[src/rtl/actel_cfg_pkg.sv]
// Shared constants, state encoding and helpers for the S1 configuration loader.
package actel_cfg_pkg;

  localparam int CELL_BITS = 7;

  // Bit offsets of each static pin inside a 7-bit cell slice
  localparam int D00_OFS = 6;
  localparam int D01_OFS = 5;
  localparam int D10_OFS = 4;
  localparam int D11_OFS = 3;
  localparam int A1_OFS  = 2;
  localparam int B1_OFS  = 1;
  localparam int A0_OFS  = 0;

  typedef enum logic [2:0] {
    IDLE      = 3'd0,
    SHIFT     = 3'd1,
    PARITY    = 3'd2,
    CHECK_OK  = 3'd3,
    CHECK_BAD = 3'd4,
    DONE      = 3'd5,
    ERROR     = 3'd6
  } cfg_state_e;

  function automatic logic state_accepts_bits(cfg_state_e s);
    return (s == SHIFT) || (s == PARITY);
  endfunction

endpackage

[src/rtl/actel_cfg_shift_reg.sv]
// Shadow shift register with running XOR parity; clear has priority over shift.
module actel_cfg_shift_reg
  import actel_cfg_pkg::*;
#(
  parameter int WIDTH = 28
) (
  input  logic             clk,
  input  logic             clr,
  input  logic             clear,
  input  logic             shift_en,
  input  logic             bit_in,
  output logic [WIDTH-1:0] data,
  output logic             parity
);

  logic [WIDTH-1:0] data_q, data_d;
  logic             parity_q, parity_d;

  always_comb begin
    data_d   = data_q;
    parity_d = parity_q;
    if (clear) begin
      data_d   = '0;
      parity_d = 1'b0;
    end else if (shift_en) begin
      data_d   = {data_q[WIDTH-2:0], bit_in};
      parity_d = parity_q ^ bit_in;
    end
  end

  always_ff @(posedge clk or posedge clr) begin
    if (clr) begin
      data_q   <= '0;
      parity_q <= 1'b0;
    end else begin
      data_q   <= data_d;
      parity_q <= parity_d;
    end
  end

  assign data   = data_q;
  assign parity = parity_q;

endmodule

[src/rtl/actel_s1_cfg_loader.sv]
// Serial configuration loader for a column of S1 cells: shifts a bitstream into a
// shadow register, checks an even-parity trailer and only then commits cell_cfg.
module actel_s1_cfg_loader
  import actel_cfg_pkg::*;
#(
  parameter int NUM_CELLS = 4
) (
  input  logic                            clk,
  input  logic                            clr,
  input  logic                            start,
  input  logic                            abort,
  input  logic                            cfg_valid,
  input  logic                            cfg_bit,
  output logic                            cfg_ready,
  output logic [NUM_CELLS*CELL_BITS-1:0]  cell_cfg,
  output logic                            busy,
  output logic                            loaded,
  output logic                            err,
  output logic                            done
);

  localparam int TOTAL_BITS = NUM_CELLS * CELL_BITS;
  localparam int CNT_W      = $clog2(TOTAL_BITS + 1);

  cfg_state_e            state_q, state_d;
  logic [CNT_W-1:0]      cnt_q, cnt_d;
  logic [TOTAL_BITS-1:0] cell_cfg_q, cell_cfg_d;
  logic                  busy_q, busy_d;
  logic                  loaded_q, loaded_d;
  logic                  err_q, err_d;
  logic                  done_q, done_d;

  logic                  sr_clear, sr_shift;
  logic [TOTAL_BITS-1:0] shadow;
  logic                  par_acc;
  logic                  xfer;

  // busy_q doubles as cfg_ready: both are high exactly in SHIFT and PARITY
  assign xfer = cfg_valid & busy_q;

  actel_cfg_shift_reg #(.WIDTH(TOTAL_BITS)) u_shift (
    .clk      (clk),
    .clr      (clr),
    .clear    (sr_clear),
    .shift_en (sr_shift),
    .bit_in   (cfg_bit),
    .data     (shadow),
    .parity   (par_acc)
  );

  always_comb begin
    state_d    = state_q;
    cnt_d      = cnt_q;
    cell_cfg_d = cell_cfg_q;
    loaded_d   = loaded_q;
    err_d      = err_q;
    done_d     = 1'b0;
    sr_clear   = 1'b0;
    sr_shift   = 1'b0;

    case (state_q)
      IDLE, DONE, ERROR: begin
        if (start) begin
          state_d  = SHIFT;
          cnt_d    = '0;
          sr_clear = 1'b1;
          loaded_d = 1'b0;
          err_d    = 1'b0;
        end
      end
      SHIFT: begin
        if (abort) begin
          state_d  = IDLE;
          loaded_d = 1'b0;
          err_d    = 1'b0;
        end else if (xfer) begin
          sr_shift = 1'b1;
          cnt_d    = cnt_q + 1'b1;
          if (cnt_q == CNT_W'(TOTAL_BITS - 1)) state_d = PARITY;
        end
      end
      PARITY: begin
        if (abort) begin
          state_d  = IDLE;
          loaded_d = 1'b0;
          err_d    = 1'b0;
        end else if (xfer) begin
          state_d = (par_acc ^ cfg_bit) ? CHECK_BAD : CHECK_OK;
        end
      end
      CHECK_OK: begin
        cell_cfg_d = shadow;
        loaded_d   = 1'b1;
        done_d     = 1'b1;
        state_d    = DONE;
      end
      CHECK_BAD: begin
        err_d   = 1'b1;
        done_d  = 1'b1;
        state_d = ERROR;
      end
      default: state_d = IDLE;
    endcase

    busy_d = state_accepts_bits(state_d);
  end

  always_ff @(posedge clk or posedge clr) begin
    if (clr) begin
      state_q    <= IDLE;
      cnt_q      <= '0;
      cell_cfg_q <= '0;
      busy_q     <= 1'b0;
      loaded_q   <= 1'b0;
      err_q      <= 1'b0;
      done_q     <= 1'b0;
    end else begin
      state_q    <= state_d;
      cnt_q      <= cnt_d;
      cell_cfg_q <= cell_cfg_d;
      busy_q     <= busy_d;
      loaded_q   <= loaded_d;
      err_q      <= err_d;
      done_q     <= done_d;
    end
  end

  assign cfg_ready = busy_q;
  assign busy      = busy_q;
  assign cell_cfg  = cell_cfg_q;
  assign loaded    = loaded_q;
  assign err       = err_q;
  assign done      = done_q;

endmodule
[config.mk]
export PLATFORM = ihp-sg13g2
export DESIGN_NAME = actel_s1_cfg_loader
export DESIGN_NICKNAME = d
export VERILOG_FILES = /design/src/rtl/actel_cfg_pkg.sv /design/src/rtl/actel_cfg_shift_reg.sv /design/src/rtl/actel_s1_cfg_loader.sv
export SDC_FILE = /design/constraint.sdc
export NUM_CORES = 1
export LEC_CHECK = 0
export BUFFER_PORTS_ARGS = -buffer_cell sg13g2_buf_4
export CORE_UTILIZATION = 35
export DETAILED_ROUTE_END_ITERATION = 10
export GPL_ROUTABILITY_DRIVEN = 0
export PLACE_DENSITY = 0.64
export RECOVER_POWER = 25
export SLEW_MARGIN = 20
export SYNTH_ARGS = -nofsm -noshare
export SYNTH_HDL_FRONTEND = slang
export SYNTH_HIERARCHICAL = 1
export SYNTH_SLANG_ARGS = --single-unit
export TNS_END_PERCENT = 5
[constraint.sdc]
create_clock -name clk -period 1.2 [get_ports clk]
set_clock_uncertainty 0.05 [all_clocks]
set_input_delay 0.24 -clock clk [delete_from_list [all_inputs] [get_ports clk]]
set_output_delay 0.24 -clock clk [all_outputs]
set_load 0.005 [all_outputs]
* After elaboration in Yosys (flattened, before gate mapping)
Cells that the tools add are included.
Word-level totals: bits in registers 69, latch bits 0, bits in writable memories 0, bits in read-only memories 0, bits of input ports 6, output and inout port bits 33, word-level logic and storage cells 63, memories 0
Cells by class: add/subtract/negate cells 1, multiply operators 0, div/mod/pow operators 0, order comparisons 0, equality and inequality tests 13, shift operators 0, multiplexer cells 26, bitwise gates (word level) 2, reductions and logical operators 12
Operator list (number):
- $mux 28 | 2
- $mux 3 | 7
- $mux 5 | 3
- $pmux 3 s5 | 1
- $mux 1 | 10
- $pmux 5 s2 | 1
- $eq 3x2->1 const B | 3
- $eq 3x3->1 const B | 3
- $eq 3x1->1 const B | 2
- $ne 2x2->1 const B | 3
- $pmux 1 s3 | 2
- $reduce_and 3->1 | 2
- $reduce_bool 3->1 | 2
- $add 5x1->5 const B | 1
- $eq 5x5->1 const B | 1
- $reduce_and 4->1 | 1
- $reduce_bool 2->1 | 2
- $reduce_or 2->1 | 2
- $logic_not 3->1 | 1
- $reduce_or 3->1 | 1
- $ne 2x1->1 const B | 1
- $and 1x1->1 | 1
- $logic_or 1x1->1 | 1
- $xor 1x1->1 | 1

* Depth between registers and ports, before layout
Gate-level depths: netlist of run 1.
depth in word-level cells 7, gate-level depth with buffers 7, depth with buffers taken out 5

* Modules after synthesis
The synthesis of run 1 kept the hierarchy.
By module, submodules not included:
- actel_s1_cfg_loader | instances 1, cells an instance 161, area each 3420.0 sq um, seq. area each 1959.6 sq um
- actel_cfg_shift_reg | instances 1, cells an instance 126, area each 2482.1 sq um, seq. area each 1420.7 sq um

* Least setup slack after synthesis of run 1
OpenSTA, ideal clock, no wires.
kind input port to flip-flop, from input port abort, to register u_shift.data_q[16] (netlist: u_shift/data[16]), arrival 0.984 ns, data required time 1.028 ns, setup slack 0.044 ns, stages on the path 7, cell sequence or2_1 -> buf_4 -> nor3_2 -> buf_16 -> buf_8 -> nand2_1 -> a21oi_2
Between the ends: longest elaborated chain between the ends 3
RTL lines:
- start: declaration | RTL line actel_s1_cfg_loader.sv:11 | input logic abort,
- $mux 1 | RTL line actel_s1_cfg_loader.sv:72 | if (abort) begin
- $mux 1 | RTL line actel_s1_cfg_loader.sv:61 | case (state_q)
- named net sr_shift | RTL line actel_s1_cfg_loader.sv:33 | logic sr_clear, sr_shift;
- $reduce_bool 2->1 (no source line)
- end signal: assignment | RTL line actel_cfg_shift_reg.sv:36 | data_q <= data_d;
- end: declaration | RTL line actel_cfg_shift_reg.sv:16 | logic [WIDTH-1:0] data_q, data_d;
The timed path passes the listed nets, and every way through them passes these cells. A chain may end at the register's enable or synchronous reset.

* Final worst setup path of run 1
from register state_q[2], to register cnt_q[3]
Between the ends: longest elaborated chain between the ends 4, elaborated cells on any way between the ends 11
RTL lines:
- start: declaration | RTL line actel_s1_cfg_loader.sv:25 | cfg_state_e state_q, state_d;
- start signal: assignment | RTL line actel_s1_cfg_loader.sv:118 | state_q <= state_d;
- $eq 3x3->1 or $logic_not 3->1 (tied branches) | RTL line actel_s1_cfg_loader.sv:61
- $reduce_or 3->1 | RTL line actel_s1_cfg_loader.sv:61
- $ne 2x2->1 (no source line) or $reduce_bool 2->1 (tied branches)
- $reduce_and 4->1 (no source line)
- end signal: assignment | RTL line actel_s1_cfg_loader.sv:119 | cnt_q <= cnt_d;
- end: declaration | RTL line actel_s1_cfg_loader.sv:26 | logic [CNT_W-1:0] cnt_q, cnt_d;
Parallel ways exist; a longest one is shown, timed or not.

==> metrics.txt, run 1 <==
Tapcell Cnt=0; die area=27200 um^2; fin crit share=0.934; top-area cell type share of the netlist area=0.573; clock buffer depth=2; DR vias/cell=5.79; Post-CTS Hold Buffers=0; Die Width=165 um; I/O Buffers=38; H-tree depth=4; DP Wirelength=6670 um; crit path capture type=flop; #FFs+latches synth=69; Bufs and invs on worst path=1; placed insts=353; Cells after Synth=287; Routed WL per cell=23.0 um; worst-skew pair later-pin latency=0.33 ns; starting density of the core=0.365; vias in the first global route=2373; Critical Path AT=1.29 ns; slew margin rel.=0.901; LEAKAGE=0.619 uW; vias=2207; Cell Pwr Density=755 nW/um^2; GRT overflow=0; Synth area leader=dfrbpq_1; status=complete, but fails checks; first-pass GRT wire length=14800 um; most frequent cells in the layout=66 x dfrbpq_1, 41 x buf_4, 38 x nand2_1; Clock Tree Root=buf_4; Fin. Hold Viols=0; antenna diode count=0; CP peak stage delay=0.26 ns; crit path launch type=flop; largest net degree at the start of global routing=17; fraction of layout cells with a size suffix above 1=0.239; worst slew pin tran=0.248 ns; Post-Synthesis Net Count=293; worst vdd rail ir drop=17700 uV; Area Growth Syn to Fin=18.4%; Area contributors post-synth=dfrbpq_1 57%, mux2_1 9.5%, nand2b_1 4.9%; number of distinct library cells after synthesis=32; Syn. warnings=4; RSZ-0062 raised after global routing=false; die height=165 um; initial drt markers=134; row cnt=33; # nets final=378; final wirelength=8750 um; Worst Hold Class=in -> reg; num ports=39; Slew Limit Fails=0; cell mode on critical path=a21o_1; DR DRC count=0; Critical Path RT=1.37 ns; total iterations of the first detailed-routing run=4; fmax=0.892 GHz; total CTS buffers=17; Post-Layout Cell Count=381; commonest non-fill, non-tap cell in the layout=dfrbpq_1; worst-path fanout max=7; syn avg cell area=20.6 um^2; Total GRT Usage=0.0485; post-placement worst setup slack=0.0197 ns; CP Class=reg -> reg; crit path max-delay cell type=nor4_1; antenna viol nets, final=0; minimum clock period=1.12 ns; final setup TNS=0 ns; fin worst setup slack=0.0792 ns; CTS clk-pin slew, worst paths=0.03 ns; final setup vio count=0; register area share after synthesis=0.573; Core Util, Final=0.432; CTS tree=done; max-fanout violation count=1; violations in the final reports=max-fanout violations; Num Clock Sinks=69; delay-heaviest family, CP=simple AND/OR/NAND/NOR gates; CORE AREA=16200 um^2; Post-Syn Area=5900 um^2; Hold WS=0.0436 ns; initial antenna violation count=0; MaxCap Viol Count=0; crit-path cells=or2_1 > buf_1 > nor4_1 > a21o_1 > a21o_1
synth_stat cells:
master	number
xnor2_1	1
buf_2	2
nand2_1	38
nand3_1	2
and4_1	1
nand2_2	1
nor4_1	2
buf_16	3
buf_8	5
nand2b_1	32
mux2_1	31
nor2_1	9
or2_1	3
or4_1	1
nand4_1	1
buf_1	1
o21ai_1	10
and2_1	4
dfrbpq_1	69
nor2b_1	2
a221oi_1	3
a21oi_2	13
a22oi_1	3
and3_1	2
inv_1	11
a21oi_1	19
a21o_1	2
buf_4	7
xor2_1	2
nor3_1	1
nor3_2	2
nand3b_1	4
state kept, by name (all words and copies together), names as in the netlist:
name and count:
err 1, done 1, cell_cfg 28, loaded 1
u_shift/parity 1, busy 1, cnt_q 5, u_shift/data 28
state_q 3
report_power, final:
| part | switching [uW] | total [uW] | internal [uW] |
|---|---|---|---|
| Clock | 638 | 1670 | 1030 |
| Combinational | 169 | 337 | 168 |
| Sequential | 54.9 | 3270 | 3210 |
area by class of cell:
type,instances,area (um^2)
Timing Repair Buffer,84,1010
Clock inverter,11,59.9
Multi-Input combinational cell,189,2080
Sequential cell,69,3390
Inverter,11,59.9
Clock buffer,17,392
Fill cell,965,9180
cell families (layout without fill, tap and decap cells):
kind of cell / after synthesis / count (layout) / synth area share
mux: 31 / 31 / 0.0953
buf+inv: 29 / 123 / 0.0747
compound gates: 50 / 50 / 0.0937
simple gates: 105 / 105 / 0.156
xor+xnor: 3 / 3 / 0.00738
flops: 69 / 69 / 0.573
what timing repair did:
item	4_1_cts	5_1_grt
endpoints found under the setup margin	0	29
setup buffers	0	0
gates resized for setup	0	6
tightest hold or removal path, stage by stage:
cell     delay (ns)
buf_4          0.06
nand2_2        0.04
a21oi_1        0.05
routing by layer:
metal | global-route usage | share of wire | wire length (um) | vias up
Metal4 | 0 | 0.012 | 104 | 0
Metal2 | 0.124 | 0.55 | 4810 | 970
Metal1 | - | - | - | 1203
Metal5 | 0 | 0 | 0 | -
Metal3 | 0.0751 | 0.44 | 3840 | 34
worst paths after layout:
kind / endpoint / slack, ns / cells after the start / startpoint
min in group asynchronous: u_shift/data[8]$_DFFE_PP0P_ / 0.26 / 2 / clr
max in group asynchronous: cell_cfg[22]$_DFFE_PP0P_ / 0.33 / 4 / clr
hold reg to reg: loaded$_DFFE_PP0P_ / 0.25 / 2 / loaded$_DFFE_PP0P_
setup / recovery: cnt_q[3]$_DFFE_PP0P_ / 0.08 / 5 / state_q[2]$_DFF_PP0_
hold / removal: u_shift/data[0]$_DFFE_PP0P_ / 0.04 / 3 / cfg_bit
setup reg to reg: cnt_q[3]$_DFFE_PP0P_ / 0.08 / 5 / state_q[2]$_DFF_PP0_
per-stage QoR:
| step | power (uW) | cell area, um^2 |
|---|---|---|
| floorplan | 3530 | 5900 |
| global placement | 3630 | 6540 |
| detailed placement | 3640 | 6540 |
| CTS | 5310 | 7000 |
| global route | 5460 | 6990 |
| finish | 5270 | 6990 |
No activity file was read; power rests on OpenSTA's default activity.
==> inputs of run 2 (changes only) <==
--- a/config.mk
+++ b/config.mk
@@ -5,11 +5,11 @@
 export SDC_FILE = /design/constraint.sdc
 export NUM_CORES = 1
 export LEC_CHECK = 0
-export BUFFER_PORTS_ARGS = -buffer_cell sg13g2_buf_4
 export CORE_UTILIZATION = 35
 export DETAILED_ROUTE_END_ITERATION = 10
+export DONT_BUFFER_PORTS = 1
 export GPL_ROUTABILITY_DRIVEN = 0
-export PLACE_DENSITY = 0.64
+export PLACE_DENSITY = 0.62
 export RECOVER_POWER = 25
 export SLEW_MARGIN = 20
 export SYNTH_ARGS = -nofsm -noshare
==> metrics.txt, run 2 (synthesized netlist as in run 1, its figures left out) <==
MaxCap Viol Count=0 (unchanged); CP Class=reg -> reg; worst setup path endpoint=u_shift/data[14]$_DFFE_PP0P_; die area=27200 um^2 (unchanged); num ports=39 (unchanged); antenna viol nets, final=0 (unchanged); FF-to-FF path depth=6 (+1); final wirelength=9060 um (+3.5%); starting density of the core=0.365 (unchanged); worst-skew pair later-pin latency=0.33 ns (about the same); row cnt=33 (unchanged); CORE AREA=16200 um^2 (unchanged); Routed WL per cell=26.4 um (+15%); DR vias/cell=6.08 (+5.0%); initial antenna violation count=0 (unchanged); max-fanout violation count=1 (unchanged); first-pass GRT wire length=14500 um (-1.8%); Critical Path RT=1.36 ns (about the same); Metal3 wire len=4040 um (+5.3%); crit path capture type=flop; Cell Pwr Density=818 nW/um^2 (+8.3%); Slew Limit Fails=0 (unchanged); RSZ-0062 raised after global routing=true; commonest non-fill, non-tap cell in the layout=dfrbpq_1; fraction of layout cells with a size suffix above 1=0.149 (-0.0902); largest net degree at the start of global routing=17 (unchanged); Num Clock Sinks=69 (unchanged); LEAKAGE=0.643 uW (+3.8%); violations in the final reports=max-fanout violations; I/O Buffers=0 (-100%); fmax=0.866 GHz (-3.0%); Metal4 wire length=97 um (-6.7%); Tot Pwr=5230 uW (-0.77%); total iterations of the first detailed-routing run=4 (unchanged); Worst R2R Setup Slack=0.05 ns (-0.03 ns); R2R Path End=u_shift/data[14]$_DFFE_PP0P_; GRT overflow=0 (unchanged); worst-path fanout max=8 (+1); slew margin rel.=0.898 (-0.00355); Tapcell Cnt=0 (unchanged); reg-to-reg startpoint=state_q[2]$_DFF_PP0_; Core Util, Final=0.396 (-0.0363); status=complete, but fails checks; total CTS buffers=17 (unchanged); vias in the first global route=2192 (-7.6%); Clock Tree Root=buf_4; most frequent cells in the layout=69 x dfrbpq_1, 38 x nand2_1, 32 x nand2b_1; initial drt markers=133 (-0.75%); vias=2086 (-5.5%); Critical Path AT=1.31 ns (+0.02 ns); final setup vio count=0 (unchanged); DP Wirelength=6850 um (+2.7%); Worst Hold Class=in -> reg; fin crit share=0.962 (+0.0285); Area Growth Syn to Fin=8.42%; H-tree depth=4 (unchanged); CTS clk-pin slew, worst paths=0.04 ns (about the same); Total GRT Usage=0.0490 (+0.000444); die height=165 um (unchanged); Fin. Hold Viols=0 (unchanged); minimum clock period=1.15 ns (+0.0342 ns); worst vdd rail ir drop=4210 uV (-76%); worst setup path startpoint=state_q[2]$_DFF_PP0_; antenna diode count=0 (unchanged); crit path launch type=flop; CTS tree=done; routed length on Metal2=4920 um (+2.2%); DR DRC count=0 (unchanged); # nets final=340 (-10%); Die Width=165 um (unchanged); clock buffer depth=2 (unchanged); worst slew pin tran=0.257 ns (+0.00890 ns)
==> run 2: per-layer routing <==
metal   up-vias  global-route usage  part of all wire
Metal1     1126                   -                 -
Metal2      945               0.122              0.54
Metal3       15              0.0787              0.45
Metal4        0                   0             0.011
Metal5        -                   0                 0
==> run 2: final cells by class <==
| cell class | instances | area, um^2 |
|---|---|---|
| Fill cell | 995 | 9770 |
| Sequential cell | 69 | 3380 |
| Multi-Input combinational cell | 189 | 2080 |
| Timing Repair Buffer | 46 | 426 |
| Clock buffer | 17 | 392 |
| Clock inverter | 11 | 59.9 |
| Inverter | 11 | 59.9 |
==> run 2: stage by stage <==
stage | area [um^2] | setup WS [ns] | TNS, ns | hold WS, ns | std cells
2_1_floorplan | 5900 | 0.00565 | 0 | 0.229 | 287
5_1_grt | 6400 | -0.0132 | -0.0132 | 0.0562 | 343
4_1_cts | 6400 | 0.0499 | 0 | 0.0368 | 342
6_report | 6400 | 0.0450 | 0 | 0.0449 | 343
3_5_place_dp | 5930 | 0.0481 | 0 | 0.253 | 313
3_3_place_gp | 5930 | 0.0741 | 0 | 0.250 | 313
==> run 2: worst max-delay path, cell delays in order, from the launching register on <==
cell and delay (ns):
dfrbpq_1 0.22, or2_1 0.15, nor3_2 0.12, buf_2 0.15
buf_1 0.17, nand2b_1 0.12, a21oi_2 0.06
==> run 2: where the power goes <==
part	switching [uW]	internal, uW	total, uW
Clock	637	1030	1670
Combinational	169	136	305
Sequential	50.2	3210	3260
Total	856	4380	5230
==> run 2: worst min-delay path by stage <==
stage	startpoint	to	slack (ns)	depth (start not counted)
after detailed placement	u_shift/data[2]$_DFFE_PP0P_	u_shift/data[3]$_DFFE_PP0P_	0.25	2
after global routing	start	cnt_q[3]$_DFFE_PP0P_	0.06	2
final	start	cnt_q[1]$_DFFE_PP0P_	0.04	2
after floorplan	u_shift/data[27]$_DFFE_PP0P_	u_shift/data[27]$_DFFE_PP0P_	0.23	2
after global placement	u_shift/data[21]$_DFFE_PP0P_	u_shift/data[22]$_DFFE_PP0P_	0.25	2
after CTS	start	cnt_q[1]$_DFFE_PP0P_	0.04	2
==> run 2: timing repair <==
action                                 4_1_cts  5_1_grt
endpoints found under the hold margin        1        0
resized for setup                            0        3
setup buffers                                0        1
hold buffers                                 1        0
setup endpoints to repair                    0       23
==> inputs of run 3 (changes only) <==
--- a/config.mk
+++ b/config.mk
@@ -9,7 +9,7 @@
 export DETAILED_ROUTE_END_ITERATION = 10
 export DONT_BUFFER_PORTS = 1
 export GPL_ROUTABILITY_DRIVEN = 0
-export PLACE_DENSITY = 0.62
+export PLACE_DENSITY = 0.51
 export RECOVER_POWER = 25
 export SLEW_MARGIN = 20
 export SYNTH_ARGS = -nofsm -noshare
==> metrics.txt, run 3 (synthesized netlist as in run 1, its figures left out) <==
# nets final=341 (+0.29%); slew margin rel.=0.901 (+0.00358); Clock power frac=0.319 (about the same); I/O Buffers=0 (unchanged); die height=165 um (unchanged); Clock Tree Root=buf_4; post-placement worst setup slack=0.00643 ns (-0.0417 ns); antenna diode count=0 (unchanged); Fin. Hold Viols=0 (unchanged); fraction of layout cells with a size suffix above 1=0.145 (-0.00334); Metal3 wire len=4330 um (+7.3%); Routed WL per cell=26.7 um (+1.2%); violations in the final reports=max-fanout violations; vias=2113 (+1.3%); starting density of the core=0.365 (unchanged); Total GRT Usage=0.0501 (+0.00111); worst slew pin tran=0.248 ns (-0.00898 ns); worst vdd rail ir drop=9090 uV (+120%); status=complete, but fails checks; die area=27200 um^2 (unchanged); CTS clk-pin slew, worst paths=0.03 ns (about the same); vias in the first global route=2186 (-0.27%); Area Growth Syn to Fin=9.07%; max-fanout violation count=1 (unchanged); antenna viol nets, final=0 (unchanged); R2R Path End=u_shift/data[16]$_DFFE_PP0P_; Cell Pwr Density=818 nW/um^2 (about the same); Switching Power=875 uW (+2.2%); initial antenna violation count=0 (unchanged); crit path capture type=flop; sw frac=0.166 (+0.00266); crit-path cells=nand2b_1 > nor3_2 > buf_4 > buf_2 > buf_2 > nand2b_1 > a21oi_2; first-pass GRT wire length=14800 um (+1.7%); fin worst setup slack=0.0751 ns (+0.0300 ns); Critical Path RT=1.36 ns (about the same); GRT overflow=0 (unchanged); CORE AREA=16200 um^2 (unchanged); final wirelength=9190 um (+1.5%); Tot Pwr=5260 uW (+0.59%); CP peak stage delay=0.23 ns (about the same); worst-skew pair later-pin latency=0.33 ns (about the same); DR vias/cell=6.14 (+1.0%); worst-path fanout max=8 (unchanged); Sequential Power Share=0.620 (-0.003); fmax=0.889 GHz (+2.7%); Worst R2R Setup Slack=0.08 ns (+0.03 ns); final setup vio count=0 (unchanged); delay-heaviest family, CP=simple AND/OR/NAND/NOR gates; Hold Crit Endpoint=cnt_q[1]$_DFFE_PP0P_; LEAKAGE=0.637 uW (-0.86%); largest net degree at the start of global routing=17 (unchanged); initial drt markers=126 (-5.3%); Hold Startpoint=start; Worst Hold Class=in -> reg; Num Clock Sinks=69 (unchanged); reg-to-reg startpoint=state_q[1]$_DFF_PP0_; Metal4 wire length=80 um (-18%); most frequent cells in the layout=69 x dfrbpq_1, 38 x nand2_1, 32 x nand2b_1; setup bufs post-CTS=0 (unchanged); Slew Limit Fails=0 (unchanged); commonest non-fill, non-tap cell in the layout=dfrbpq_1; CTS tree=done; total iterations of the first detailed-routing run=4 (unchanged); crit path max-delay cell type=dfrbpq_1; MaxCap Viol Count=0 (unchanged); Tapcell Cnt=0 (unchanged); Top Metal Used=Metal4; RSZ-0062 raised after global routing=true; Die Width=165 um (unchanged); depth of the worst hold-timing path=2 (unchanged); total CTS buffers=17 (unchanged); clock buffer depth=2 (unchanged); FF-to-FF path depth=7 (+1); routed length on Metal2=4780 um (-2.9%); fin crit share=0.937 (-0.0250); DP Wirelength=6790 um (-0.79%); DR DRC count=0 (unchanged); row cnt=33 (unchanged); Int Pwr=4390 uW (+0.27%); num ports=39 (unchanged); crit path launch type=flop; minimum clock period=1.12 ns (-0.0300 ns); H-tree depth=4 (unchanged); CP Class=reg -> reg; Logic pwr share=0.061 (+0.003); Critical Path AT=1.29 ns (-0.02 ns); Bufs and invs on worst path=3 (+1)
run 3: cell count changes in the layout (fill, tap and decap cells not counted), sizes merged:
cell  previous run  this run
buf             62        63
run 3: cell type report:
cell class	instances	area, um^2
Fill cell	1006	9730
Sequential cell	69	3380
Timing Repair Buffer	47	464
Clock buffer	17	392
Clock inverter	11	59.9
Multi-Input combinational cell	189	2080
Inverter	11	59.9
run 3: per-layer routing:
layer | GRT usage | up-vias
Metal1 | - | 1129
Metal4 | 0 | 0
Metal2 | 0.121 | 968
Metal3 | 0.0832 | 16
Metal5 | 0 | -
run 3: timing repair:
item,4_1_cts,5_1_grt
pin swaps,0,0
hold endpoints to repair,1,0
endpoints found under the setup margin,1,22
gates resized for setup,1,3
hold buffers,1,0
run 3: worst register-to-register path: stages (launching register included):
cell and delay, ns:
dfrbpq_1 0.23, nand2b_1 0.13, nor3_2 0.12, buf_4 0.14, buf_2 0.08, buf_2 0.11
nand2b_1 0.09, a21oi_2 0.06
run 3: how the worst max path moves through the flow:
stage | from | endpoint | slack, ns | cells after the start
detailed placement | abort | u_shift/data[16]$_DFFE_PP0P_ | 0.006 | 7
global placement | state_q[2]$_DFF_PP0_ | u_shift/data[27]$_DFFE_PP0P_ | 0.06 | 7
CTS | state_q[2]$_DFF_PP0_ | u_shift/data[16]$_DFFE_PP0P_ | 0.02 | 7
global route | state_q[2]$_DFF_PP0_ | u_shift/data[16]$_DFFE_PP0P_ | -0.02 | 7
floorplan | clr | busy$_DFF_PP0_ | 0.006 | 1
finish | state_q[1]$_DFF_PP0_ | u_shift/data[16]$_DFFE_PP0P_ | 0.08 | 7
run 3: stage by stage:
stage / hold WS, ns / instances / util / TNS, ns / instance area, um^2
after CTS: 0.0441 / 344 / 0.399 / 0 / 6450
after global placement: 0.247 / 314 / 0.369 / 0 / 5970
after detailed placement: 0.249 / 315 / 0.370 / 0 / 5980
after floorplan: 0.229 / 287 / - / 0 / 5900
after global routing: 0.0545 / 344 / 0.398 / -0.0506 / 6440
final: 0.0511 / 344 / 0.398 / 0 / 6440
run 3: power groups by stage:
stage | clock network [uW] | registers (uW) | logic (uW)
floorplan | 0 | 3280 | 253
global placement | 0 | 3300 | 319
detailed placement | 0 | 3300 | 323
CTS | 1730 | 3260 | 327
global route | 1830 | 3270 | 362
finish | 1680 | 3260 | 321
